The PDK used here is IHP SG13G2 with a modified .lib file: the timing, capacitance and power values were changed, while the .lef, .gds and wire RC files are unchanged. All results below are for the modified .lib, and differ from what the original PDK gives.

[config.mk]
export PLATFORM = ihp-sg13g2
export DESIGN_NAME = cdb_writeback
export DESIGN_NICKNAME = d
export VERILOG_FILES = /design/src/rtl/tomasulo_pkg.sv /design/src/rtl/cdb_read_port.sv /design/src/rtl/cdb_writeback.sv
export SDC_FILE = /design/constraint.sdc
export NUM_CORES = 1
export LEC_CHECK = 0
export BUFFER_PORTS_ARGS = -buffer_cell sg13g2_buf_2
export CAP_MARGIN = 10
export CORE_MARGIN = 18
export CORE_UTILIZATION = 55
export CTS_CLUSTER_DIAMETER = 120
export DETAILED_ROUTE_END_ITERATION = 6
export LIB_FILES = /design/modified/sg13g2_stdcell_typ_1p20V_25C.lib
export PLACE_DENSITY_LB_ADDON = 0.25
export SETUP_SLACK_MARGIN = 0.05
export SYNTH_ARGS = -nofsm -noshare
export SYNTH_HDL_FRONTEND = slang
export SYNTH_SLANG_ARGS = --single-unit
[constraint.sdc]
create_clock -name Clock -period 5.9 [get_ports Clock]
set_clock_uncertainty 0.2 [all_clocks]
set_input_delay 0.59 -clock Clock [delete_from_list [all_inputs] [get_ports Clock]]
set_output_delay 0.59 -clock Clock [all_outputs]
set_load 0.03 [all_outputs]
[src/rtl/tomasulo_pkg.sv]
// tomasulo_pkg
//   Shared constants for the Tomasulo register file / common data bus slice.
//   TAG_W, DATA_W : default tag and data widths
//   N_REGS        : default number of architectural registers
//   FREE_REGISTER : tag value meaning "register holds a valid value"
//   RES_STATION_* : tags of the adder reservation stations
//   SEM_VALOR     : filler data value for operands not yet produced
package tomasulo_pkg;

  localparam int TAG_W  = 3;
  localparam int DATA_W = 16;
  localparam int N_REGS = 8;

  localparam logic [TAG_W-1:0]  FREE_REGISTER    = 3'd0;
  localparam logic [TAG_W-1:0]  RES_STATION_ADD1 = 3'd1;
  localparam logic [TAG_W-1:0]  RES_STATION_ADD2 = 3'd2;
  localparam logic [DATA_W-1:0] SEM_VALOR        = 16'hFFF0;

  // A broadcast or allocation with the free tag carries no information.
  function automatic logic tag_is_live(input logic [TAG_W-1:0] tag);
    return tag != FREE_REGISTER;
  endfunction

endpackage

[src/rtl/cdb_read_port.sv]
// cdb_read_port
//   One combinational source-operand read port of the register file with
//   same-cycle CDB forwarding.
//   Reset            : synchronous active-low reset; outputs read as reset state
//   Rd_Addr          : register to read
//   Reg_Data/Reg_Qi  : current register values and status tags
//   Cdb_Valid/Tag/Data : CDB broadcast in this cycle
//   Rd_Data/Rd_Qi    : operand value and producing tag (0 = value ready)
module cdb_read_port #(
  parameter int N_REGS = tomasulo_pkg::N_REGS,
  parameter int TAG_W  = tomasulo_pkg::TAG_W,
  parameter int DATA_W = tomasulo_pkg::DATA_W,
  parameter int ADDR_W = $clog2(N_REGS)
) (
  input  logic                           Reset,
  input  logic [ADDR_W-1:0]              Rd_Addr,
  input  logic [N_REGS-1:0][DATA_W-1:0]  Reg_Data,
  input  logic [N_REGS-1:0][TAG_W-1:0]   Reg_Qi,
  input  logic                           Cdb_Valid,
  input  logic [TAG_W-1:0]               Cdb_Tag,
  input  logic [DATA_W-1:0]              Cdb_Data,
  output logic [DATA_W-1:0]              Rd_Data,
  output logic [TAG_W-1:0]               Rd_Qi
);

  import tomasulo_pkg::*;

  logic [DATA_W-1:0] sel_data;
  logic [TAG_W-1:0]  sel_qi;

  assign sel_data = Reg_Data[Rd_Addr];
  assign sel_qi   = Reg_Qi[Rd_Addr];

  always_comb begin
    Rd_Data = '0;
    Rd_Qi   = '0;
    // While reset is asserted the edge will clear everything, so present
    // the post-reset view instead of stale contents or a forwarded value.
    if (Reset) begin
      if (Cdb_Valid && Cdb_Tag != '0 && sel_qi == Cdb_Tag) begin
        Rd_Data = Cdb_Data;
        Rd_Qi   = '0;
      end else begin
        Rd_Data = sel_data;
        Rd_Qi   = sel_qi;
      end
    end
  end

endmodule

[src/rtl/cdb_writeback.sv]
// cdb_writeback
//   Architectural register file plus register-status (Qi) table for a
//   Tomasulo core. Captures CDB broadcasts into every waiting register,
//   binds destination registers to station tags at dispatch, and serves
//   two forwarded source-operand reads.
//   Clock, Reset             : clock; synchronous active-low reset
//   Cdb_Valid/Tag/Data       : CDB broadcast from the arbiter
//   Alloc_En/Reg/Tag         : dispatch destination binding
//   Rd_Addr_J/K              : source operand addresses
//   Rd_Data_J/K, Rd_Qi_J/K   : Vj/Qj and Vk/Qk operand fields
//   Cdb_Ack / Cdb_Stale      : registered pulse, broadcast matched / matched nothing
//   Busy_Mask                : registered, bit i set when register i is pending
//   Wb_Count                 : saturating count of matching broadcast cycles
module cdb_writeback #(
  parameter int N_REGS = tomasulo_pkg::N_REGS,
  parameter int TAG_W  = tomasulo_pkg::TAG_W,
  parameter int DATA_W = tomasulo_pkg::DATA_W,
  parameter int ADDR_W = $clog2(N_REGS)
) (
  input  logic               Clock,
  input  logic               Reset,
  input  logic               Cdb_Valid,
  input  logic [TAG_W-1:0]   Cdb_Tag,
  input  logic [DATA_W-1:0]  Cdb_Data,
  input  logic               Alloc_En,
  input  logic [ADDR_W-1:0]  Alloc_Reg,
  input  logic [TAG_W-1:0]   Alloc_Tag,
  input  logic [ADDR_W-1:0]  Rd_Addr_J,
  input  logic [ADDR_W-1:0]  Rd_Addr_K,
  output logic [DATA_W-1:0]  Rd_Data_J,
  output logic [TAG_W-1:0]   Rd_Qi_J,
  output logic [DATA_W-1:0]  Rd_Data_K,
  output logic [TAG_W-1:0]   Rd_Qi_K,
  output logic               Cdb_Ack,
  output logic               Cdb_Stale,
  output logic [N_REGS-1:0]  Busy_Mask,
  output logic [7:0]         Wb_Count
);

  import tomasulo_pkg::*;

  logic [N_REGS-1:0][DATA_W-1:0] reg_data;
  logic [N_REGS-1:0][TAG_W-1:0]  reg_qi;

  logic [N_REGS-1:0][DATA_W-1:0] reg_data_nxt;
  logic [N_REGS-1:0][TAG_W-1:0]  reg_qi_nxt;
  logic [N_REGS-1:0]             match;
  logic [N_REGS-1:0]             busy_nxt;
  logic                          cdb_live;
  logic                          alloc_live;
  logic                          any_match;

  assign cdb_live   = Cdb_Valid && (Cdb_Tag != '0);
  assign alloc_live = Alloc_En && (Alloc_Tag != '0);
  assign any_match  = |match;

  always_comb begin
    match        = '0;
    reg_data_nxt = reg_data;
    reg_qi_nxt   = reg_qi;
    busy_nxt     = '0;
    for (int i = 0; i < N_REGS; i++) begin
      // Matches are taken against the pre-allocation status table.
      match[i] = cdb_live && (reg_qi[i] == Cdb_Tag);
      if (match[i]) begin
        reg_data_nxt[i] = Cdb_Data;
        reg_qi_nxt[i]   = '0;
      end
      // Allocation wins Qi on a collision: the station tag is being reused
      // for a new producer, while R still captures the retiring result.
      if (alloc_live && (Alloc_Reg == ADDR_W'(i))) begin
        reg_qi_nxt[i] = Alloc_Tag;
      end
      busy_nxt[i] = (reg_qi_nxt[i] != '0);
    end
  end

  always_ff @(posedge Clock) begin
    if (!Reset) begin
      reg_data  <= '0;
      reg_qi    <= '0;
      Cdb_Ack   <= 1'b0;
      Cdb_Stale <= 1'b0;
      Busy_Mask <= '0;
      Wb_Count  <= '0;
    end else begin
      reg_data  <= reg_data_nxt;
      reg_qi    <= reg_qi_nxt;
      Cdb_Ack   <= cdb_live && any_match;
      Cdb_Stale <= cdb_live && !any_match;
      Busy_Mask <= busy_nxt;
      if (cdb_live && any_match && (Wb_Count != 8'hFF)) begin
        Wb_Count <= Wb_Count + 8'd1;
      end
    end
  end

  cdb_read_port #(
    .N_REGS (N_REGS),
    .TAG_W  (TAG_W),
    .DATA_W (DATA_W),
    .ADDR_W (ADDR_W)
  ) u_read_j (
    .Reset     (Reset),
    .Rd_Addr   (Rd_Addr_J),
    .Reg_Data  (reg_data),
    .Reg_Qi    (reg_qi),
    .Cdb_Valid (Cdb_Valid),
    .Cdb_Tag   (Cdb_Tag),
    .Cdb_Data  (Cdb_Data),
    .Rd_Data   (Rd_Data_J),
    .Rd_Qi     (Rd_Qi_J)
  );

  cdb_read_port #(
    .N_REGS (N_REGS),
    .TAG_W  (TAG_W),
    .DATA_W (DATA_W),
    .ADDR_W (ADDR_W)
  ) u_read_k (
    .Reset     (Reset),
    .Rd_Addr   (Rd_Addr_K),
    .Reg_Data  (reg_data),
    .Reg_Qi    (reg_qi),
    .Cdb_Valid (Cdb_Valid),
    .Cdb_Tag   (Cdb_Tag),
    .Cdb_Data  (Cdb_Data),
    .Rd_Data   (Rd_Data_K),
    .Rd_Qi     (Rd_Qi_K)
  );

endmodule
[ihp-sg13g2_excerpts/config.mk]
# From ihp-sg13g2/config.mk (excerpt)
# A value set with ?= is a default, which the design's own settings replace.
export DONT_USE_CELLS += \
sg13g2_lgcp_1 \
sg13g2_sighold \
sg13g2_slgcp_1 \
sg13g2_dfrbp_2
export CORE_MARGIN ?= 17.5
export PLACE_DENSITY ?= 0.65
export MIN_ROUTING_LAYER    ?= Metal2
export MAX_ROUTING_LAYER    ?= Metal5
[ihp-sg13g2_excerpts/tech.lef]
# From ihp-sg13g2/lef/sg13g2_tech.lef (excerpt)
LAYER Metal2
  TYPE ROUTING ;
  DIRECTION VERTICAL ;
  PITCH 0.48 ;
  WIDTH 0.20 ;
END Metal2
LAYER Metal3
  TYPE ROUTING ;
  DIRECTION HORIZONTAL ;
  PITCH 0.42 ;
  WIDTH 0.20 ;
END Metal3
LAYER Metal4
  TYPE ROUTING ;
  DIRECTION VERTICAL ;
  PITCH 0.48 ;
  WIDTH 0.20 ;
END Metal4
LAYER Metal5
  TYPE ROUTING ;
  DIRECTION HORIZONTAL ;
  PITCH 0.42 ;
  WIDTH 0.20 ;
END Metal5
# From ihp-sg13g2/lef/sg13g2_stdcell.lef (excerpt)
SITE CoreSite
  CLASS CORE ;
  SIZE 0.48 BY 3.78 ;
END CoreSite
[ihp-sg13g2_excerpts/setRC.tcl]
# From ihp-sg13g2/setRC.tcl (excerpt)
# kohm/um and pF/um, for estimates until the routed wires are extracted.
set_layer_rc -layer Metal2 -resistance 2.53519E-03 -capacitance 1.69121E-04
set_layer_rc -layer Metal3 -resistance 1.54329E-03 -capacitance 1.82832E-04
set_layer_rc -layer Metal4 -resistance 6.31424E-04 -capacitance 1.66454E-04
set_layer_rc -layer Metal5 -resistance 6.84051E-04 -capacitance 8.57431E-05
set_wire_rc -signal -resistance 2.07259E-03 -capacitance 1.73072E-04
set_wire_rc -clock -resistance 2.48603E-03 -capacitance 1.44812E-04
[ihp-sg13g2_excerpts/modified/cells.lib]
/* modified .lib (not the original values) */
/* Excerpt of the modified library that the flow read. Cells: for some kinds of gate, the type with
   the most total area after synthesis of the first run. It also covers part of the worst setup path
   after layout of the first run. Some of that path's arcs have their delay table, with only the
   index points near the path's slews and loads. Of an arc's conditions, only those that set its
   delay on the path are kept. Further tables are examples, with their first few index points only.
   Other cells, attributes and tables are omitted. */
/* /design/modified/sg13g2_stdcell_typ_1p20V_25C.lib (modified) */
library (sg13g2_stdcell_typ_1p20V_25C) {
  delay_model : table_lookup;
  capacitive_load_unit (1,pf);
  leakage_power_unit : "1pW";
  time_unit : "1ns";
  voltage_unit : "1V";
  nom_voltage : 1.2;
  power_lut_template (POWER_7x7ds1) {
    variable_1 : input_transition_time;
    variable_2 : total_output_net_capacitance;
  }
  lu_table_template (TIMING_DELAY_7x7ds1) {
    variable_1 : input_net_transition;
    variable_2 : total_output_net_capacitance;
  }
  power_lut_template (passive_POWER_7x1ds1) {
    variable_1 : input_transition_time;
  }
  cell (sg13g2_a21oi_1) {
    area : 9.072;
    cell_leakage_power : 188.887;
    pin (Y) {
      direction : "output";
      function : "!((A1*A2)+B1)";
      timing () {
        related_pin : "B1";
        timing_sense : negative_unate;
        timing_type : combinational;
        when : "(A1 * !A2)";
        cell_fall (TIMING_DELAY_7x7ds1) {
          index_1 ("0.0966, 0.174");
          index_2 ("0.001, 0.0234");
          values ( \
            "0.044489, 0.121728", \
            "0.0561988, 0.156569" \
          );
        }
      }
    }
    pin (A1) {
      direction : "input";
      capacitance : 0.00241114;
      rise_capacitance : 0.00238874;
      fall_capacitance : 0.00243354;
    }
    pin (A2) {
      direction : "input";
      capacitance : 0.00243959;
      rise_capacitance : 0.00247666;
      fall_capacitance : 0.00240253;
    }
    pin (B1) {
      direction : "input";
      capacitance : 0.00230263;
      rise_capacitance : 0.00235904;
      fall_capacitance : 0.00224623;
    }
  }
  cell (sg13g2_and2_1) {
    area : 9.072;
    cell_leakage_power : 217.424;
    pin (X) {
      direction : "output";
      function : "(A*B)";
      timing () {
        related_pin : "A";
        timing_sense : positive_unate;
        timing_type : combinational;
        cell_rise (TIMING_DELAY_7x7ds1) {
          index_1 ("0.0186, 0.0966, 0.174");
          index_2 ("0.001, 0.0234");
          values ( \
            "0.109391, 0.222885", \
            "0.162504, 0.277604", \
            "0.197358, 0.313822" \
          );
        }
      }
      internal_power () {
        related_pin : "B";
        rise_power (POWER_7x7ds1) {
          index_1 ("0.0186, 0.0966");
          index_2 ("0.001, 0.0234, 0.039");
          values ( \
            "0.00611864, 0.00643377, 0.00643561", \
            "0.0059256, 0.0062077, 0.00628313" \
          );
        }
      }
    }
    pin (A) {
      direction : "input";
      capacitance : 0.00183064;
      rise_capacitance : 0.00183195;
      fall_capacitance : 0.00182933;
    }
    pin (B) {
      direction : "input";
      capacitance : 0.00182601;
      rise_capacitance : 0.00186444;
      fall_capacitance : 0.00178757;
    }
  }
  cell (sg13g2_buf_1) {
    area : 7.2576;
    cell_leakage_power : 204.086;
    pin (X) {
      direction : "output";
      function : "A";
      timing () {
        related_pin : "A";
        timing_sense : positive_unate;
        timing_type : combinational;
        cell_fall (TIMING_DELAY_7x7ds1) {
          index_1 ("0.0186, 0.0966, 0.174, 0.3294, 0.6408");
          index_2 ("0.001, 0.0234, 0.039, 0.0648");
          values ( \
            "0.0569142, 0.116522, 0.154196, 0.216181", \
            "0.0923198, 0.153507, 0.191252, 0.253287", \
            "0.113855, 0.176541, 0.214404, 0.276604", \
            "0.143343, 0.210156, 0.247916, 0.310186", \
            "0.182164, 0.256254, 0.294052, 0.356173" \
          );
        }
      }
    }
    pin (A) {
      direction : "input";
      capacitance : 0.00183335;
      rise_capacitance : 0.00185711;
      fall_capacitance : 0.00180958;
    }
  }
  cell (sg13g2_dfrbpq_1) {
    area : 48.9888;
    cell_leakage_power : 1225.24;
    pin (Q) {
      direction : "output";
      function : "IQ";
      timing () {
        related_pin : "CLK";
        timing_sense : non_unate;
        timing_type : rising_edge;
        cell_rise (TIMING_DELAY_7x7ds1) {
          index_1 ("0.0186, 0.0966");
          index_2 ("0.001, 0.0234, 0.039");
          values ( \
            "0.207895, 0.294669, 0.35228", \
            "0.257864, 0.345404, 0.403168" \
          );
        }
      }
    }
    pin (CLK) {
      direction : "input";
      capacitance : 0.00213265;
      rise_capacitance : 0.0022864;
      fall_capacitance : 0.00195328;
      internal_power () {
        rise_power (passive_POWER_7x1ds1) {
          index_1 ("0.0186, 0.0966, 0.174");
          values ( \
            "0.00883744, 0.0085284, 0.00854952" \
          );
        }
      }
    }
    pin (D) {
      direction : "input";
      capacitance : 0.00109311;
      rise_capacitance : 0.00108534;
      fall_capacitance : 0.00110088;
    }
    pin (RESET_B) {
      direction : "input";
      capacitance : 0.00391673;
      rise_capacitance : 0.00392437;
      fall_capacitance : 0.00391035;
    }
    ff (IQ,IQN) {
      clear : "RESET_B'";
      clocked_on : "CLK";
      next_state : "D";
    }
  }
  cell (sg13g2_inv_1) {
    area : 5.4432;
    cell_leakage_power : 129.157;
    pin (Y) {
      direction : "output";
      function : "!(A)";
      timing () {
        related_pin : "A";
        timing_sense : negative_unate;
        timing_type : combinational;
        cell_rise (TIMING_DELAY_7x7ds1) {
          index_1 ("0.0186, 0.0966");
          index_2 ("0.001, 0.0234, 0.039");
          values ( \
            "0.0331092, 0.136684, 0.206301", \
            "0.0641318, 0.20508, 0.277471" \
          );
        }
      }
    }
    pin (A) {
      direction : "input";
      capacitance : 0.00289612;
      rise_capacitance : 0.00294839;
      fall_capacitance : 0.00284387;
    }
  }
  cell (sg13g2_mux2_1) {
    area : 18.144;
    pin (X) {
      direction : "output";
      function : "(!S*A0)+(S*A1)";
      timing () {
        related_pin : "S";
        timing_sense : negative_unate;
        timing_type : combinational;
        when : "(A0 * !A1)";
        cell_fall (TIMING_DELAY_7x7ds1) {
          index_1 ("0.174, 0.3294, 0.6408");
          index_2 ("0.001, 0.0234, 0.039");
          values ( \
            "0.251246, 0.336899, 0.384216", \
            "0.290917, 0.376692, 0.423879", \
            "0.348942, 0.434749, 0.48206" \
          );
        }
      }
    }
    pin (A0) {
      direction : "input";
      capacitance : 0.00180736;
      rise_capacitance : 0.00183496;
      fall_capacitance : 0.00177975;
    }
    pin (A1) {
      direction : "input";
      capacitance : 0.001875;
      rise_capacitance : 0.00190249;
      fall_capacitance : 0.00184751;
    }
    pin (S) {
      direction : "input";
      capacitance : 0.0032827;
      rise_capacitance : 0.00331278;
      fall_capacitance : 0.00325262;
    }
  }
  cell (sg13g2_mux4_1) {
    area : 38.1024;
    cell_leakage_power : 1055.49;
    pin (X) {
      direction : "output";
      function : "(A0*(!S0*!S1))+(A1*(S0*!S1))+(A2*(!S0*S1))+(A3*(S0*S1))";
      internal_power () {
        related_pin : "S1";
        rise_power (POWER_7x7ds1) {
          index_1 ("0.0186, 0.0966, 0.174");
          index_2 ("0.001, 0.0234");
          values ( \
            "0.00989051, 0.0102884", \
            "0.0102807, 0.0107627", \
            "0.0106424, 0.011007" \
          );
        }
      }
    }
    pin (A0) {
      direction : "input";
      capacitance : 0.00180856;
      rise_capacitance : 0.00183682;
      fall_capacitance : 0.0017803;
    }
    pin (A1) {
      direction : "input";
      capacitance : 0.00179383;
      rise_capacitance : 0.00182036;
      fall_capacitance : 0.00176731;
    }
    pin (A2) {
      direction : "input";
      capacitance : 0.00180768;
      rise_capacitance : 0.00183482;
      fall_capacitance : 0.00178055;
    }
    pin (A3) {
      direction : "input";
      capacitance : 0.00184783;
      rise_capacitance : 0.0018742;
      fall_capacitance : 0.00182144;
    }
    pin (S0) {
      direction : "input";
      capacitance : 0.00536171;
      rise_capacitance : 0.00638993;
      fall_capacitance : 0.00433348;
    }
    pin (S1) {
      direction : "input";
      capacitance : 0.00326173;
      rise_capacitance : 0.00329765;
      fall_capacitance : 0.00322582;
    }
  }
  cell (sg13g2_nand2b_1) {
    area : 9.072;
    cell_leakage_power : 273.956;
    pin (Y) {
      direction : "output";
      function : "!(!A_N*B)";
    }
    pin (A_N) {
      direction : "input";
      capacitance : 0.00210765;
      rise_capacitance : 0.00213577;
      fall_capacitance : 0.00207952;
    }
    pin (B) {
      direction : "input";
      capacitance : 0.00284385;
      rise_capacitance : 0.00295509;
      fall_capacitance : 0.00273262;
    }
  }
  cell (sg13g2_nand4_1) {
    area : 10.8864;
    pin (Y) {
      direction : "output";
      function : "!(A*B*C*D)";
      timing () {
        related_pin : "C";
        timing_sense : negative_unate;
        timing_type : combinational;
        cell_fall (TIMING_DELAY_7x7ds1) {
          index_1 ("0.174, 0.3294, 0.6408");
          index_2 ("0.0234, 0.039");
          values ( \
            "0.541784, 0.755643", \
            "0.622784, 0.843472", \
            "0.760871, 1.001" \
          );
        }
      }
    }
    pin (A) {
      direction : "input";
      capacitance : 0.00269877;
      rise_capacitance : 0.00272832;
      fall_capacitance : 0.00266921;
    }
    pin (B) {
      direction : "input";
      capacitance : 0.00282972;
      rise_capacitance : 0.00292056;
      fall_capacitance : 0.00273887;
    }
    pin (C) {
      direction : "input";
      capacitance : 0.00284733;
      rise_capacitance : 0.00295011;
      fall_capacitance : 0.00274454;
    }
    pin (D) {
      direction : "input";
      capacitance : 0.00281938;
      rise_capacitance : 0.00293399;
      fall_capacitance : 0.00270477;
    }
  }
  cell (sg13g2_nor2_1) {
    area : 7.2576;
    cell_leakage_power : 99.5082;
    pin (Y) {
      direction : "output";
      function : "!(A+B)";
      timing () {
        related_pin : "A";
        timing_sense : negative_unate;
        timing_type : combinational;
        cell_rise (TIMING_DELAY_7x7ds1) {
          index_1 ("0.0186, 0.0966, 0.174");
          index_2 ("0.001, 0.0234, 0.039");
          values ( \
            "0.0390115, 0.160813, 0.244307", \
            "0.0610179, 0.189757, 0.273533", \
            "0.0729752, 0.215012, 0.299856" \
          );
        }
      }
    }
    pin (A) {
      direction : "input";
      capacitance : 0.00273661;
      rise_capacitance : 0.00271096;
      fall_capacitance : 0.00276226;
    }
    pin (B) {
      direction : "input";
      capacitance : 0.00262715;
      rise_capacitance : 0.00269349;
      fall_capacitance : 0.00256081;
    }
  }
  cell (sg13g2_o21ai_1) {
    area : 9.072;
    cell_leakage_power : 297.604;
    pin (Y) {
      direction : "output";
      function : "!((A1+A2)*B1)";
      timing () {
        related_pin : "A2";
        timing_sense : negative_unate;
        timing_type : combinational;
        cell_rise (TIMING_DELAY_7x7ds1) {
          index_1 ("0.0186, 0.0966, 0.174");
          index_2 ("0.001, 0.0234, 0.039");
          values ( \
            "0.0900651, 0.333201, 0.498553", \
            "0.135362, 0.388068, 0.553963", \
            "0.167155, 0.441664, 0.608234" \
          );
        }
      }
    }
    pin (A1) {
      direction : "input";
      capacitance : 0.00249495;
      rise_capacitance : 0.00256349;
      fall_capacitance : 0.0024264;
    }
    pin (A2) {
      direction : "input";
      capacitance : 0.00247204;
      rise_capacitance : 0.00261038;
      fall_capacitance : 0.00233371;
    }
    pin (B1) {
      direction : "input";
      capacitance : 0.00237513;
      rise_capacitance : 0.00244172;
      fall_capacitance : 0.00230853;
    }
  }
  cell (sg13g2_or3_1) {
    area : 12.7008;
    cell_leakage_power : 259.696;
    pin (X) {
      direction : "output";
      function : "(A+B+C)";
      timing () {
        related_pin : "A";
        timing_sense : positive_unate;
        timing_type : combinational;
        cell_rise (TIMING_DELAY_7x7ds1) {
          index_1 ("0.0186, 0.0966");
          index_2 ("0.001, 0.0234, 0.039");
          values ( \
            "0.0994169, 0.203583, 0.270897", \
            "0.162381, 0.267155, 0.334406" \
          );
        }
      }
    }
    pin (A) {
      direction : "input";
      capacitance : 0.00262017;
      rise_capacitance : 0.00263086;
      fall_capacitance : 0.0026095;
    }
    pin (B) {
      direction : "input";
      capacitance : 0.00255291;
      rise_capacitance : 0.00259002;
      fall_capacitance : 0.00251579;
    }
    pin (C) {
      direction : "input";
      capacitance : 0.00242711;
      rise_capacitance : 0.00252438;
      fall_capacitance : 0.00232985;
    }
  }
  cell (sg13g2_tiehi) {
    area : 7.2576;
    cell_leakage_power : 117.294;
    pin (L_HI) {
      direction : "output";
      function : "1";
    }
  }
  cell (sg13g2_xnor2_1) {
    area : 14.5152;
    pin (Y) {
      direction : "output";
      function : "!(A^B)";
      timing () {
        related_pin : "B";
        timing_sense : non_unate;
        timing_type : combinational;
        cell_rise (TIMING_DELAY_7x7ds1) {
          index_1 ("0.0186, 0.0966");
          index_2 ("0.001, 0.0234");
          values ( \
            "0.0626962, 0.239679", \
            "0.100334, 0.287577" \
          );
        }
      }
    }
    pin (A) {
      direction : "input";
      capacitance : 0.00528448;
      rise_capacitance : 0.00531568;
      fall_capacitance : 0.00525328;
    }
    pin (B) {
      direction : "input";
      capacitance : 0.00478301;
      rise_capacitance : 0.00480303;
      fall_capacitance : 0.00476299;
    }
  }
  cell (sg13g2_xor2_1) {
    area : 14.5152;
    cell_leakage_power : 327.126;
    pin (X) {
      direction : "output";
      function : "(A^B)";
    }
    pin (A) {
      direction : "input";
      capacitance : 0.00540055;
      rise_capacitance : 0.00546483;
      fall_capacitance : 0.00533627;
    }
    pin (B) {
      direction : "input";
      capacitance : 0.00482747;
      rise_capacitance : 0.00490376;
      fall_capacitance : 0.00475118;
    }
  }
}
(results with the modified .lib)
**Cells and area after synthesis of the first run, for the excerpt's cell types**

Instances and area:

| cell | count | total area (um2) |
|---|---|---|
| dfrbpq_1 | 170 | 8328.1 |
| mux4_1 | 72 | 2743.4 |
| mux2_1 | 147 | 2667.2 |
| and2_1 | 142 | 1288.2 |
| o21ai_1 | 64 | 580.6 |
| a21oi_1 | 59 | 535.2 |
| buf_1 | 60 | 435.5 |
| xor2_1 | 26 | 377.4 |
| nand2b_1 | 34 | 308.4 |
| or3_1 | 10 | 127.0 |
| nor2_1 | 16 | 116.1 |
| nand4_1 | 9 | 98.0 |
| xnor2_1 | 4 | 58.1 |
| inv_1 | 9 | 49.0 |
| tiehi | 1 | 7.3 |
| types not in the excerpt (17) | 128 | 1523.8 |
| total | 951 | 19243.2 |

**Cell delays on the worst setup path of the routed design of the first run**

Loads are pin plus wire capacitance. Wire resistance can move a delay away from a plain table lookup.

- Path type: input -> output
- Input arrival: 0.5900 ns

Arcs:

| cell | arc | transitions | input wire delay (ns) | slew at the input (ns) | fanout | load capacitance (pF) | cell delay (ns) |
|---|---|---|---|---|---|---|---|
| buf_2 | A->X | rise->rise | 0.0002 | 0.0004 | 4 | 0.0158 | 0.0754 |
| buf_1 | A->X | rise->rise | 0.0002 | 0.0450 | 8 | 0.0467 | 0.2069 |
| mux2_1 | S->X | rise->fall | 0.0006 | 0.2108 | 1 | 0.0047 | 0.2747 |
| mux4_1 | A2->X | fall->fall | 0.0000 | 0.0531 | 2 | 0.0134 | 0.2976 |
| xnor2_1 | B->Y | fall->rise | 0.0002 | 0.0910 | 3 | 0.0146 | 0.2110 |
| nand4_1 | C->Y | rise->fall | 0.0002 | 0.2009 | 7 | 0.0269 | 0.6042 |
| buf_1 | A->X | fall->fall | 0.0007 | 0.5707 | 8 | 0.0438 | 0.2945 |
| buf_1 | A->X | fall->fall | 0.0016 | 0.1560 | 6 | 0.0185 | 0.1574 |
| buf_1 | A->X | fall->fall | 0.0001 | 0.0730 | 8 | 0.0259 | 0.1482 |
| buf_1 | A->X | fall->fall | 0.0001 | 0.0935 | 8 | 0.0275 | 0.1618 |
| o21ai_1 | A2->Y | fall->rise | 0.0002 | 0.0986 | 1 | 0.0040 | 0.1701 |
| a21oi_1 | B1->Y | rise->fall | 0.0000 | 0.1337 | 1 | 0.0034 | 0.0596 |
| buf_2 | A->X | fall->fall | 0.0000 | 0.0695 | 1 | 0.0342 | 0.1399 |

- Arrival: 3.3961 ns
- Required time: 5.1100 ns
- Path slack: 1.7139 ns

(results with the modified .lib)
==> results of run 1 <==
-- cell usage in the layout, fill, tap and decap left out, drive strengths merged --
| master | Yosys | final |
|---|---|---|
| nor3 | 11 | 11 |
| nor2 | 16 | 16 |
| and3 | 5 | 5 |
| nor4 | 6 | 6 |
| xor2 | 26 | 26 |
| a22oi | 9 | 9 |
| mux2 | 147 | 147 |
| o21ai | 64 | 64 |
| mux4 | 72 | 72 |
| dfrbpq | 170 | 170 |
| nor2b | 3 | 3 |
| nand3b | 15 | 15 |
| or4 | 1 | 1 |
| tiehi | 1 | 170 |
| a221oi | 2 | 2 |
| nand2b | 34 | 34 |
| xnor2 | 4 | 4 |
| nand2 | 12 | 12 |
| and2 | 142 | 142 |
| a21oi | 59 | 59 |
| and4 | 1 | 1 |
| or3 | 10 | 10 |
| buf | 107 | 265 |
| nand4 | 9 | 9 |
| inv | 9 | 9 |
| a21o | 5 | 5 |
| nand3 | 11 | 11 |
-- layer usage --
metal	GRT usage (%)	share of wire (%)
Metal3	15.9	43
Metal2	27.4	55
Metal4	0.203	2.4
Metal5	0	0
-- critical path, cell delays in order --
cell and delay (ns):
buf_2 0.08, buf_1 0.21, mux2_1 0.27, mux4_1 0.30, xnor2_1 0.21, nand4_1 0.60, buf_1 0.29, buf_1 0.16
buf_1 0.15, buf_1 0.16, o21ai_1 0.17, a21oi_1 0.06, buf_2 0.14
-- per-stage QoR --
stage	setup WS, ns	instance area, sq um	power [mW]	utilization [%]
after floorplan	3.05	20500	1.52	-
after global placement	2.02	21000	1.57	60.8
after detailed placement	1.75	21000	1.58	60.8
after CTS	1.75	22600	2.54	65.4
after global routing	1.52	22600	2.62	65.4
final	1.71	22600	2.54	65.4
-- flip-flops by register name, summed over array words and instances, names as in the netlist --
| signal | flops |
|---|---|
| Cdb_Ack | 1 |
| Busy_Mask | 8 |
| Cdb_Stale | 1 |
| Wb_Count | 8 |
| reg_qi | 24 |
| reg_data | 128 |
-- report_power, final --
group | total, mW | switching, mW | internal, mW
Combinational | 0.281 | 0.128 | 0.153
Clock | 0.968 | 0.333 | 0.634
Sequential | 1.29 | 0.0110 | 1.28
Total | 2.54 | 0.472 | 2.06
-- cell type report --
cell class                 count  area, sq um  area share [%]
clock buffer                  59         1590            7.05
inverter                       9         49.0           0.217
multi-input combinational    664         9760            43.1
sequential                   170         8330            36.8
tie                          170         1230            5.45
timing repair buffer         206         1660            7.33
-- worst paths after layout --
check          startpoint      endpoint  slack [ns]  cells past startpoint
max reg2reg    reg_qi[15]  reg_data[91]        3.36                      8
max          Rd_Addr_K[2]  Rd_Data_K[7]        1.71                     13
min reg2reg   Wb_Count[7]   Wb_Count[7]        0.19                      2
min           Wb_Count[7]   Wb_Count[7]        0.19                      2
-- kinds of logic (layout without fill, tap and decap cells) --
group | Yosys count | in the layout | share of synthesized area, %
other | 1 | 170 | 0.0377
multiplexers | 219 | 219 | 28.1
buffers and inverters | 116 | 274 | 5.97
flip-flops | 170 | 170 | 43.3
AO/OA/AOI/OAI | 139 | 139 | 6.79
AND/OR/NAND/NOR | 276 | 276 | 13.5
XOR/XNOR | 30 | 30 | 2.26
==> summary by stage, run 1 <==
Run status
The flow ran to the end, but the final reports show violations. The final reports fail on max-fanout violations.

Floorplan
The floorplan step defined a die boundary enclosing 49800 sq um. The I/O pin total is 91. In this run the vertical extent of the chip is 223 um.

After floorplanning, the core was sized to cover 34600 sq um. The row count is 49. The die is 223 um wide. The initial core utilization is 55.6%.

Across the placement rows, the number of tap cells is 0.

Power and ir drop
The standby leakage power is 1800 nW. The power per cell area is 112 nW/um^2. VDD sags by at most 1.98 mV.

Worst setup path
Of all nets on the critical path, the largest fanout is 8. For the worst setup path, the data arrival time is 3.40 ns. The category of the worst setup path launch point is an input pin.

By startpoint and endpoint, the worst setup path is classified as input pin to primary output. The type of element capturing the critical path is a primary output. For the worst setup path, the data required time is 5.11 ns.

GRT
The initial antenna violation count is 0. Entering global routing, the biggest net connects 17 pins. The first global-routing pass estimated 59.4 mm of wire. The number of global-route vias before repair came to 8228. For this run the aggregate overflow at the end of global routing stands at 0. The total routing resource utilization after global routing is 10.6%.

Detailed routing
Dividing the detail-routed via count by the number of cells gives 6.23. The first-pass iteration count of the detailed router is 5. The total wirelength of the detailed-routed design is 39.2 mm. After detailed routing, the number of remaining DRC violations is 0. The vias after detailed routing is 7967. After detailed routing, the Metal3 layer carries 16.8 mm of wire. The Metal2 wire length is 21.4 mm. The remaining antenna violation count after routing is 0. For this block, the initial DRC count from the detailed router was 482. Wire segments on Metal4 add up to 931 um in the final route. After detailed routing, the average wire length per cell comes to 30.7 um.

Yosys
The cell count after synthesis is 951. Sorting the synthesized cells by area gives the leading types as dfrbpq_1 43%, mux4_1 14%, mux2_1 14%. The flop and latch count out of synthesis is 170. Sequential cells were found to cover 43.3% of the synthesized design area. The count of unique library cells instantiated by Yosys is 32.

The most used flip-flop cell after synthesis is dfrbpq_1. The most repeated cell in the gate-level netlist after synthesis is dfrbpq_1. The cell taking the most area after synthesis is dfrbpq_1. In this run the biggest area consumer among cell types represents 43.3% of the synthesized area.

The synthesized area is 19200 sq um. A synthesized cell averages 20.2 sq um. The yosys synthesis warning count is 1. Counting instances in the post-synthesis netlist gives the leading cell types as 170 x dfrbpq_1, 147 x mux2_1, 142 x and2_1.

STA
Of the available clock period, the critical path in the final layout requires 71.0%. The minimum clock period after layout is 4.19 ns. The final hold violation count was 0.

The final number of max-transition violations is 0. The max-fanout violation count is 1. The achievable clock frequency is 239 MHz. The accumulated negative setup slack is 0 ns.

Setup repair after global routing left no endpoint under its margin. The pin slew with the least headroom to its limit is 0.571 ns. The worst hold-check slack is 0.192 ns. The number of failing setup endpoints in the final timing report is 0. Headroom to the max-slew limit came out at 77.2%.

Clocking
The number of setup buffers added after CTS is 0. Buffers inserted to repair hold after CTS numbered 0. The H-tree was split into 5 levels.

The number of buffers inserted during clock tree synthesis is 49. For this design, the sink count on the clock tree is 170. The clock tree root buffer cell is buf_8. The post-CTS resize count is 0. At the later pin of the worst-skew pair, clock insertion delay measures 0.37 ns.

The number of buffers on the longest clock path is 3. TritonCTS built the clock tree. The post-CTS clock slew at the launch and capture registers of the worst setup and hold paths is 0.03 ns.

Cells and area
The area overhead of the layout relative to synthesis is 17.6%. The post-route non-filler standard cell count is 1278. The final net count is 1305. The fraction of layout instances using a drive strength above 1 is 11.7%.

The number of antenna repair diodes is 0. The fill cell instance count of the final layout is 1677.

Placement
The number of buffers inserted by port buffering is 90. Counting tap cells, the placed design contains a total of 1219 instances. The HPWL reported at the end of detailed placement is 29.6 mm. The weighted congestion reported at the end of routability-driven placement is 0.523.

Flow run
The tool flagged a number of max-cap violations equal to 0.

Min path
The class of the worst hold path is flip-flop to flip-flop.
Power figures use the tool's default switching activity.
==> run 2, diff against run 1 <==
--- a/config.mk
+++ b/config.mk
@@ -5,6 +5,7 @@
 export SDC_FILE = /design/constraint.sdc
 export NUM_CORES = 1
 export LEC_CHECK = 0
+export ABC_AREA = 1
 export BUFFER_PORTS_ARGS = -buffer_cell sg13g2_buf_2
 export CAP_MARGIN = 10
 export CORE_MARGIN = 18
==> constraint.sdc (replaced) <==
create_clock -name Clock -period 3.8 [get_ports Clock]
set_clock_uncertainty 0.2 [all_clocks]
set_input_delay 0.38 -clock Clock [delete_from_list [all_inputs] [get_ports Clock]]
set_output_delay 0.38 -clock Clock [all_outputs]
set_load 0.03 [all_outputs]
(results with the modified .lib)
==> run 2 against run 1 <==
  * The run still ends with max-fanout violations unresolved
  * Core utilization down 0.97 points
  * Combinational power up 95%
  * Total power up 62%
  * Wire length up 45%
  * Largest power group unchanged
==> summary by stage, run 2 <==
Cells and area
Leaving out fill and tap cells, the most frequent cell in the layout is nor2_1. The area overhead of the layout relative to synthesis is 15.2% (was 17.6%). The number of antenna repair diodes is 0 (unchanged). The number of flip-flops in the largest register is 128 (unchanged). Largest registers: reg_data: 128 flops, reg_qi: 24 flops (unchanged). The fraction of layout instances using a drive strength above 1 is 10.5% (was 11.7%). The utilization of the core after routing is 64.4% (was 65.4%). Top library cells by usage in the layout, fill and taps aside: 554 x nor2_1, 394 x nor3_1, 191 x inv_1, 182 x buf_1 (was 170 x dfrbpq_1, 170 x tiehi, 147 x mux2_1, 142 x and2_1, 116 x buf_1).

The largest register by flop count was reg_data (unchanged). The final net count was 2155 (was 1305).

Power and ir drop
The power per cell area is 163 nW/um^2 (was 112 nW/um^2). The standby leakage power is 1880 nW (was 1800 nW). The worst IR drop on VDD came to 4.80 mV (was 1.98 mV).

The total power consumption of the routed design came to 4.11 mW (was 2.54 mW).

STA
The max-fanout violation count is 1 (unchanged). The number of failing setup endpoints in the final timing report is 0 (unchanged). The worst path setup slack after routing came to 0.908 ns (was 1.71 ns). The part of the cycle the worst path needs is 76.1%. The routed design could run at a clock period as short as 2.89 ns. The tightest slew margin relative to the limit was 86.6% (was 77.2%). The worst hold-check slack is 0.0235 ns (was 0.192 ns).

Setup repair after global routing missed its margin: false (unchanged). The accumulated negative setup slack is 0 ns (unchanged). The final hold violation count is 0 (unchanged). For this run, the top clock speed supported by timing is 346 MHz.

The final number of max-transition violations is 0 (unchanged). The pin slew with the least headroom to its limit came to 0.336 ns (was 0.571 ns).

Floorplan
The initial core utilization was 55.9% (was 55.6%). The placeable core region is 39200 sq um (was 34600 sq um). The die extent in y is 236 um (was 223 um).

The I/O pin total is 91 (unchanged). The die outline width is 236 um (was 223 um). The number of tapcells is 0 (unchanged). The full die area is 55500 sq um (was 49800 sq um). The row count was 52 (was 49).

GRT
The global-route wire length before repair is 86.7 mm (was 59.4 mm). The number of global-route vias before repair came to 12200 (was 8228). The aggregate global routing overflow is 0 (unchanged).

The pin count of the biggest net entering global routing is 17 (unchanged). The busiest layer in global routing is Metal2 (unchanged). The Metal3 usage was 21.2% (was 15.9%). The Metal4 track demand over resource is 0.762% (was 0.203%). The Metal2 demand-to-capacity share in global routing is 33.5% (was 27.4%).

The total routing resource utilization after global routing is 13.5% (was 10.6%). The initial antenna violation count is 0 (unchanged).

Clocking
The post-CTS clock slew at the launch and capture registers of the worst setup and hold paths was 0.03 ns (about the same). The number of buffers on the longest clock path is 3 (unchanged). The clock latency at the later pin of the worst-skew pair was 0.38 ns (was 0.37 ns). The total clock sinks was 170 (unchanged). The number of setup buffers added after CTS came to 0 (unchanged). The hold buffer count at cts was 0 (unchanged). The post-CTS resize count came to 0 (unchanged). The clock tree root buffer cell is buf_8 (unchanged).

The number of buffers inserted during clock tree synthesis is 49 (unchanged). The TritonCTS clock tree is built (unchanged). The total number of H-tree levels is 5 (unchanged).

Worst setup path
The cell depth of the worst flop-to-flop path came to 13 (was 8). The buffer and inverter count on the worst path was 6 (was 7). The worst reg2reg path endpoint is Wb_Count[3] (was reg_data[91]). The start-to-end type of the worst setup path is input pin to primary output (unchanged). The largest fanout of any net on the critical path is 8 (unchanged). The termination of the worst setup path is Rd_Data_K[6] (was Rd_Data_K[7]).

The startpoint of the lowest-slack register-to-register path is reg_qi[0] (was reg_qi[15]). The delay of the slowest critical-path stage is 0.27 ns (was 0.60 ns). The arrival time at the worst endpoint came to 2.31 ns (was 3.40 ns). The category of the worst setup path launch point is an input pin (unchanged).

The required time of the worst setup path was 3.22 ns (was 5.11 ns). The origin of the worst setup path is Rd_Addr_K[2] (unchanged). The gate family responsible for the most delay along the worst path is buffers and inverters (unchanged). The total stage count of the critical path came to 14 (was 13). The slowest cell on the critical path is buf_1 (was nand4_1). Critical Path, Cell by Cell: buf_2, buf_1, buf_1, nor2_1, nor3_1, nor3_2, nor3_1, nor2_2, nand2_2, buf_1, buf_1, nor3_1, nor3_1, buf_2 (was buf_2, buf_1, mux2_1, mux4_1, xnor2_1, nand4_1, buf_1, buf_1, buf_1, buf_1, o21ai_1, a21oi_1, buf_2). The worst-case register-to-register setup slack is 1.60 ns (was 3.36 ns). The type of element capturing the critical path is a primary output (unchanged).

Detailed routing
The first-pass iteration count of the detailed router came to 5 (unchanged). The number of DRC markers in iteration 0 is 1097 (was 482). The Metal2 wire length is 27.0 mm (was 21.4 mm). The remaining design rule violation count came to 0 (unchanged). The total wirelength of the detailed-routed design is 56.7 mm (was 39.2 mm). The vias after detailed routing is 12900 (was 7967). The via density per instance is 6.06 (was 6.23). The final routed wire length divided by cell count is 26.7 um (was 30.7 um).

The routed length on Metal4 is 4.50 mm (was 931 um). The total Metal3 wirelength after detailed routing is 25.0 mm (was 16.8 mm). The remaining antenna violation count after routing is 0 (unchanged).

Yosys
The most repeated cell in the gate-level netlist after synthesis is nor2_1 (was dfrbpq_1). The cell taking the most area after synthesis is dfrbpq_1 (unchanged). The flop and latch count out of synthesis is 170 (unchanged). The count of unique library cells instantiated by Yosys came to 26 (was 32).

The share of the synthesized area in the top cell type is 38.0% (was 43.3%). The most used flip-flop cell after synthesis is dfrbpq_1 (unchanged). The share of synthesized area occupied by flip-flops and latches is 38.0% (was 43.3%). Main area contributors after synthesis: dfrbpq_1 38%, nor2_1 18%, nor3_1 16% (was dfrbpq_1 43%, mux4_1 14%, mux2_1 14%).

The synthesized area came to 21900 sq um (was 19200 sq um). Post-synth top cells: 554 x nor2_1, 394 x nor3_1, 191 x inv_1 (was 170 x dfrbpq_1, 147 x mux2_1, 142 x and2_1). The cell count after synthesis was 1763 (was 951). The yosys synthesis warning count is 1 (unchanged).

The average size of a mapped cell was 12.4 sq um (was 20.2 sq um).

Run status
Status: finished, violations left (unchanged). Failing checks: max-fanout violations (unchanged).

Placement
The placement-stage worst setup slack is 0.955 ns (was 1.75 ns). The HPWL reported at the end of detailed placement was 43.3 mm (was 29.6 mm). The weighted congestion reported at the end of routability-driven placement is 0.560 (was 0.523). The number of buffers inserted by port buffering is 90 (unchanged).

Min path
The class of the worst hold path is input pin to flip-flop (was flip-flop to flip-flop).

Flow run
The number of violations of the max-capacitance limit came to 0 (unchanged).
run 2: metrics by stage:
step | instance area [sq um] | cells
global route | 25200 | 2128
CTS | 25200 | 2128
finish | 25200 | 2128
detailed placement | 23600 | 2069
global placement | 23600 | 2069
floorplan | 23100 | 1932
run 2: how the worst min path moves through the flow:
stage | startpoint | to | slack [ns] | depth (start not counted)
after floorplan | reg_data[101] | reg_data[101] | 0.14 | 2
after global placement | reg_data[79] | reg_data[79] | 0.16 | 2
after detailed placement | reg_data[15] | reg_data[15] | 0.16 | 2
after CTS | Cdb_Data[2] | reg_data[82] | 0.01 | 3
after global routing | Cdb_Data[2] | reg_data[82] | 0.004 | 3
final | Cdb_Data[2] | reg_data[82] | 0.02 | 3
run 2: worst reg2reg max path: stages, from the launching register on:
cell and delay, ns:
dfrbpq_1 0.30, inv_1 0.12, nor2_1 0.07, nor2_1 0.04
nor3_1 0.10, inv_1 0.09, nor2_1 0.28, buf_1 0.36
nor2_2 0.09, nand2_2 0.11, nor2_2 0.09, nor3_1 0.09
nor2_1 0.05, nor2_1 0.05
run 2: layout make-up:
type	instances	area [sq um]
clock buffer	59	1590
tie	170	1230
inverter	213	1280
sequential	170	8330
multi-input combinational	1244	10700
timing repair buffer	272	2140
fill	2161	13900
run 2: cells by family after synthesis:
group	Yosys count	synth area share, %
AO/OA/AOI/OAI	175	7.42
XOR/XNOR	27	1.79
buffers and inverters	348	13.3
flip-flops	170	38.0
other	1	0.0331
AND/OR/NAND/NOR	1042	39.5
run 2: report_power, final:
part	internal (mW)	switching, mW
registers	2.01	0.0260
clock network	0.985	0.544
logic	0.167	0.380
run 2: layer usage:
| metal | share of wire [%] | up-vias |
|---|---|---|
| Metal3 | 44 | 663 |
| Metal1 | - | 6307 |
| Metal2 | 48 | 5908 |
| Metal5 | 0.32 | - |
| Metal4 | 7.9 | 22 |
==> run 3, diff against run 2 <==
==> constraint.sdc (replaced) <==
create_clock -name Clock -period 2.4 [get_ports Clock]
set_clock_uncertainty 0.2 [all_clocks]
set_input_delay 0.24 -clock Clock [delete_from_list [all_inputs] [get_ports Clock]]
set_output_delay 0.24 -clock Clock [all_outputs]
set_load 0.03 [all_outputs]
(results with the modified .lib)
==> run 3 against run 2 <==
  * The flow still finishes with violations (max-fanout violations)
  * Non-clock buffer count increased by 45
  * First-iteration DRC count decreased by 3.2%
  * Critical path depth is 4 lower
  * Worst hold slack improved by 0.044 ns
  * Via count up 2.5%
  * Sequential power is 59% higher
  * Sequential share of layout area down 0.81 points
  * Critical path type is now flip-flop to primary output
==> summary by stage, run 3 (same netlist as run 2, synthesis figures left out) <==
Run status
Status: finished, violations left (unchanged). Failing checks: max-fanout violations (unchanged).

Cells and area
The post-route non-filler standard cell count came to 2173 (was 2128). Top library cells by usage in the layout, fill and taps aside: 551 x nor2_1, 361 x nor3_1, 195 x buf_1, 191 x inv_1, 170 x tiehi (was 554 x nor2_1, 394 x nor3_1, 191 x inv_1, 182 x buf_1). The fraction of layout instances using a drive strength above 1 is 14.1% (was 10.5%). The number of flip-flops in the largest register is 128 (unchanged). Largest registers: reg_data: 128 flops, reg_qi: 24 flops (unchanged).

The utilization of the core after routing came to 66.4% (was 64.4%). The most common cell after layout, fill and taps aside is nor2_1 (unchanged). The largest register by flop count is reg_data (unchanged). The final net count came to 2200 (was 2155). The fill cell instance count of the final layout is 2076 (was 2161).

The area overhead of the layout relative to synthesis is 18.7% (was 15.2%). The number of antenna repair diodes came to 0 (unchanged). The post-route standard cell area excluding fillers came to 26000 sq um (was 25200 sq um).

STA
The achievable clock frequency is 424 MHz. The worst path setup slack after routing is 0.0440 ns (was 0.908 ns). The final number of max-transition violations came to 0 (unchanged). The tightest slew margin relative to the limit was 83.8% (was 86.6%). The final hold violation count is 0 (unchanged). The number of failing setup endpoints in the final timing report is 0 (unchanged).

Setup repair after global routing missed its margin: true (was false). The max-fanout violation count is 1 (unchanged). The pin slew with the least headroom to its limit came to 0.405 ns (was 0.336 ns). The part of the cycle the worst path needs is 98.2%. The clock period could shrink to 2.36 ns.

Clocking
The total number of H-tree levels is 5 (unchanged). The TritonCTS clock tree is built (unchanged). The clock latency at the later pin of the worst-skew pair came to 0.37 ns (was 0.38 ns). The post-CTS clock slew at the launch and capture registers of the worst setup and hold paths was 0.03 ns (about the same). The total clock sinks is 170 (unchanged). The number of buffers on the longest clock path came to 3 (unchanged). The clock tree root buffer cell was buf_8 (unchanged). The number of buffers inserted during clock tree synthesis is 49 (unchanged).

Detailed routing
The vias after detailed routing is 13200 (was 12900). The number of DRC markers in iteration 0 is 1062 (was 1097). The total Metal3 wirelength after detailed routing is 25.1 mm (was 25.0 mm). The via density per instance was 6.09 (was 6.06). The first-pass iteration count of the detailed router is 5 (unchanged). The total wirelength of the detailed-routed design is 57.9 mm (was 56.7 mm). The Metal2 wire length is 27.0 mm (about the same). The remaining design rule violation count was 0 (unchanged). The routed length on Metal4 is 5.66 mm (was 4.50 mm).

The final routed wire length divided by cell count came to 26.6 um (was 26.7 um). The remaining antenna violation count after routing was 0 (unchanged).

GRT
The total routing resource utilization after global routing is 13.5% (about the same). The pin count of the biggest net entering global routing is 17 (unchanged). The initial antenna violation count is 0 (unchanged). The global-route wire length before repair is 86.9 mm (was 86.7 mm). The number of global-route vias before repair is 12400 (was 12200). The aggregate global routing overflow is 0 (unchanged).

Worst setup path
The delay of the slowest critical-path stage is 0.28 ns (was 0.27 ns). The buffer and inverter count on the worst path is 2 (was 6). The start-to-end type of the worst setup path was flip-flop to primary output (was input pin to primary output).

Critical Path, Cell by Cell: nor2_1, nor3_1, nor3_2, nor3_1, nor2_1, nor2_2, buf_1, a21oi_1, nor3_1, buf_2 (was buf_2, buf_1, buf_1, nor2_1, nor3_1, nor3_2, nor3_1, nor2_2, nand2_2, buf_1, buf_1, nor3_1, nor3_1, buf_2). The slowest cell on the critical path is dfrbpq_2 (was buf_1). The category of the worst setup path launch point was a flip-flop (was input pin). The required time of the worst setup path is 1.96 ns (was 3.22 ns). The type of element capturing the critical path is a primary output (unchanged). The arrival time at the worst endpoint is 1.92 ns (was 2.31 ns). The gate family responsible for the most delay along the worst path is simple AND/OR/NAND/NOR gates (was buffers and inverters). The largest fanout of any net on the critical path is 6 (was 8). The cell that appears most often on the critical path is nor3_1.

Placement
The placement-stage worst setup slack was 0.121 ns (was 0.955 ns). The post-placement cell count is 2087 (was 2069). The weighted congestion reported at the end of routability-driven placement is 0.527 (was 0.560). The HPWL reported at the end of detailed placement is 44.0 mm (was 43.3 mm). The area of placed instances is 23800 sq um (was 23600 sq um). The number of buffers inserted by port buffering is 90 (unchanged).

Power and ir drop
The total power consumption of the routed design is 6.56 mW (was 4.11 mW). The standby leakage power is 1830 nW (was 1880 nW). The worst IR drop on VDD came to 4.11 mV (was 4.80 mV).

The power per cell area was 252 nW/um^2 (was 163 nW/um^2).

Floorplan
The placeable core region is 39200 sq um (unchanged). The die outline width was 236 um (unchanged). The initial core utilization is 55.9% (unchanged).

The number of tapcells is 0 (unchanged). The row count is 52 (unchanged). The full die area is 55500 sq um (unchanged). The I/O pin total is 91 (unchanged).

The die extent in y is 236 um (unchanged).

Min path
The class of the worst hold path is input pin to flip-flop (unchanged).

Flow run
The number of violations of the max-capacitance limit is 0 (unchanged).
[run 3: changes by cell type in the layout (fill, tap and decap cells not counted), sizes merged]
cell	change
buf	+39
dlygate4sd3	+6
[run 3: final cells by class]
type	instances	area (sq um)	share of cell area [%]
multi-input combinational	1244	10900	42.0
sequential	170	8370	32.2
timing repair buffer	317	2600	10.0
clock buffer	59	1590	6.14
inverter	213	1290	4.95
tie	170	1230	4.75
[run 3: final timing paths]
check / from / end / slack (ns) / cells past startpoint
worst min-delay path: Alloc_Tag[2] / reg_qi[20] / 0.07 / 4
worst max register to register: reg_qi[12] / Busy_Mask[4] / 0.61 / 8
worst min register to register: reg_data[106] / reg_data[106] / 0.17 / 2
worst max-delay path: reg_qi[19] / Rd_Data_K[4] / 0.04 / 10
[run 3: power by group]
group | internal (mW) | switching, mW | total (mW)
logic | 0.295 | 0.622 | 0.918
registers | 3.18 | 0.0416 | 3.22
clock network | 1.56 | 0.854 | 2.41
total | 5.04 | 1.52 | 6.56
[run 3: per-stage QoR]
| step | setup TNS (ns) | hold slack [ns] |
|---|---|---|
| finish | 0 | 0.0674 |
| global route | -0.0515 | 0.0641 |
| CTS | 0 | 0.0548 |
| detailed placement | 0 | 0.159 |
| global placement | 0 | 0.157 |
| floorplan | 0 | 0.144 |
[run 3: worst min-delay path, cell delays in order]
cell,delay [ns]
buf_2,0.06
buf_1,0.17
nor2b_1,0.08
nor3_1,0.04
[run 3: metal layers]
layer,up-vias,share of wire (%),GRT usage (%)
Metal5,-,0.31,0.0440
Metal4,17,9.8,1.54
Metal3,780,43,21.1
Metal2,6031,47,32.8
Metal1,6395,-,-
[run 3: timing repair]
item                                    CTS  global route
endpoints found under the setup margin   25            38
resized for setup                         5            74
hold endpoints to repair                 19             0
pin swaps                                 3             3
gates cloned                              0             0
hold buffers                              6             0
setup buffers                             9            12
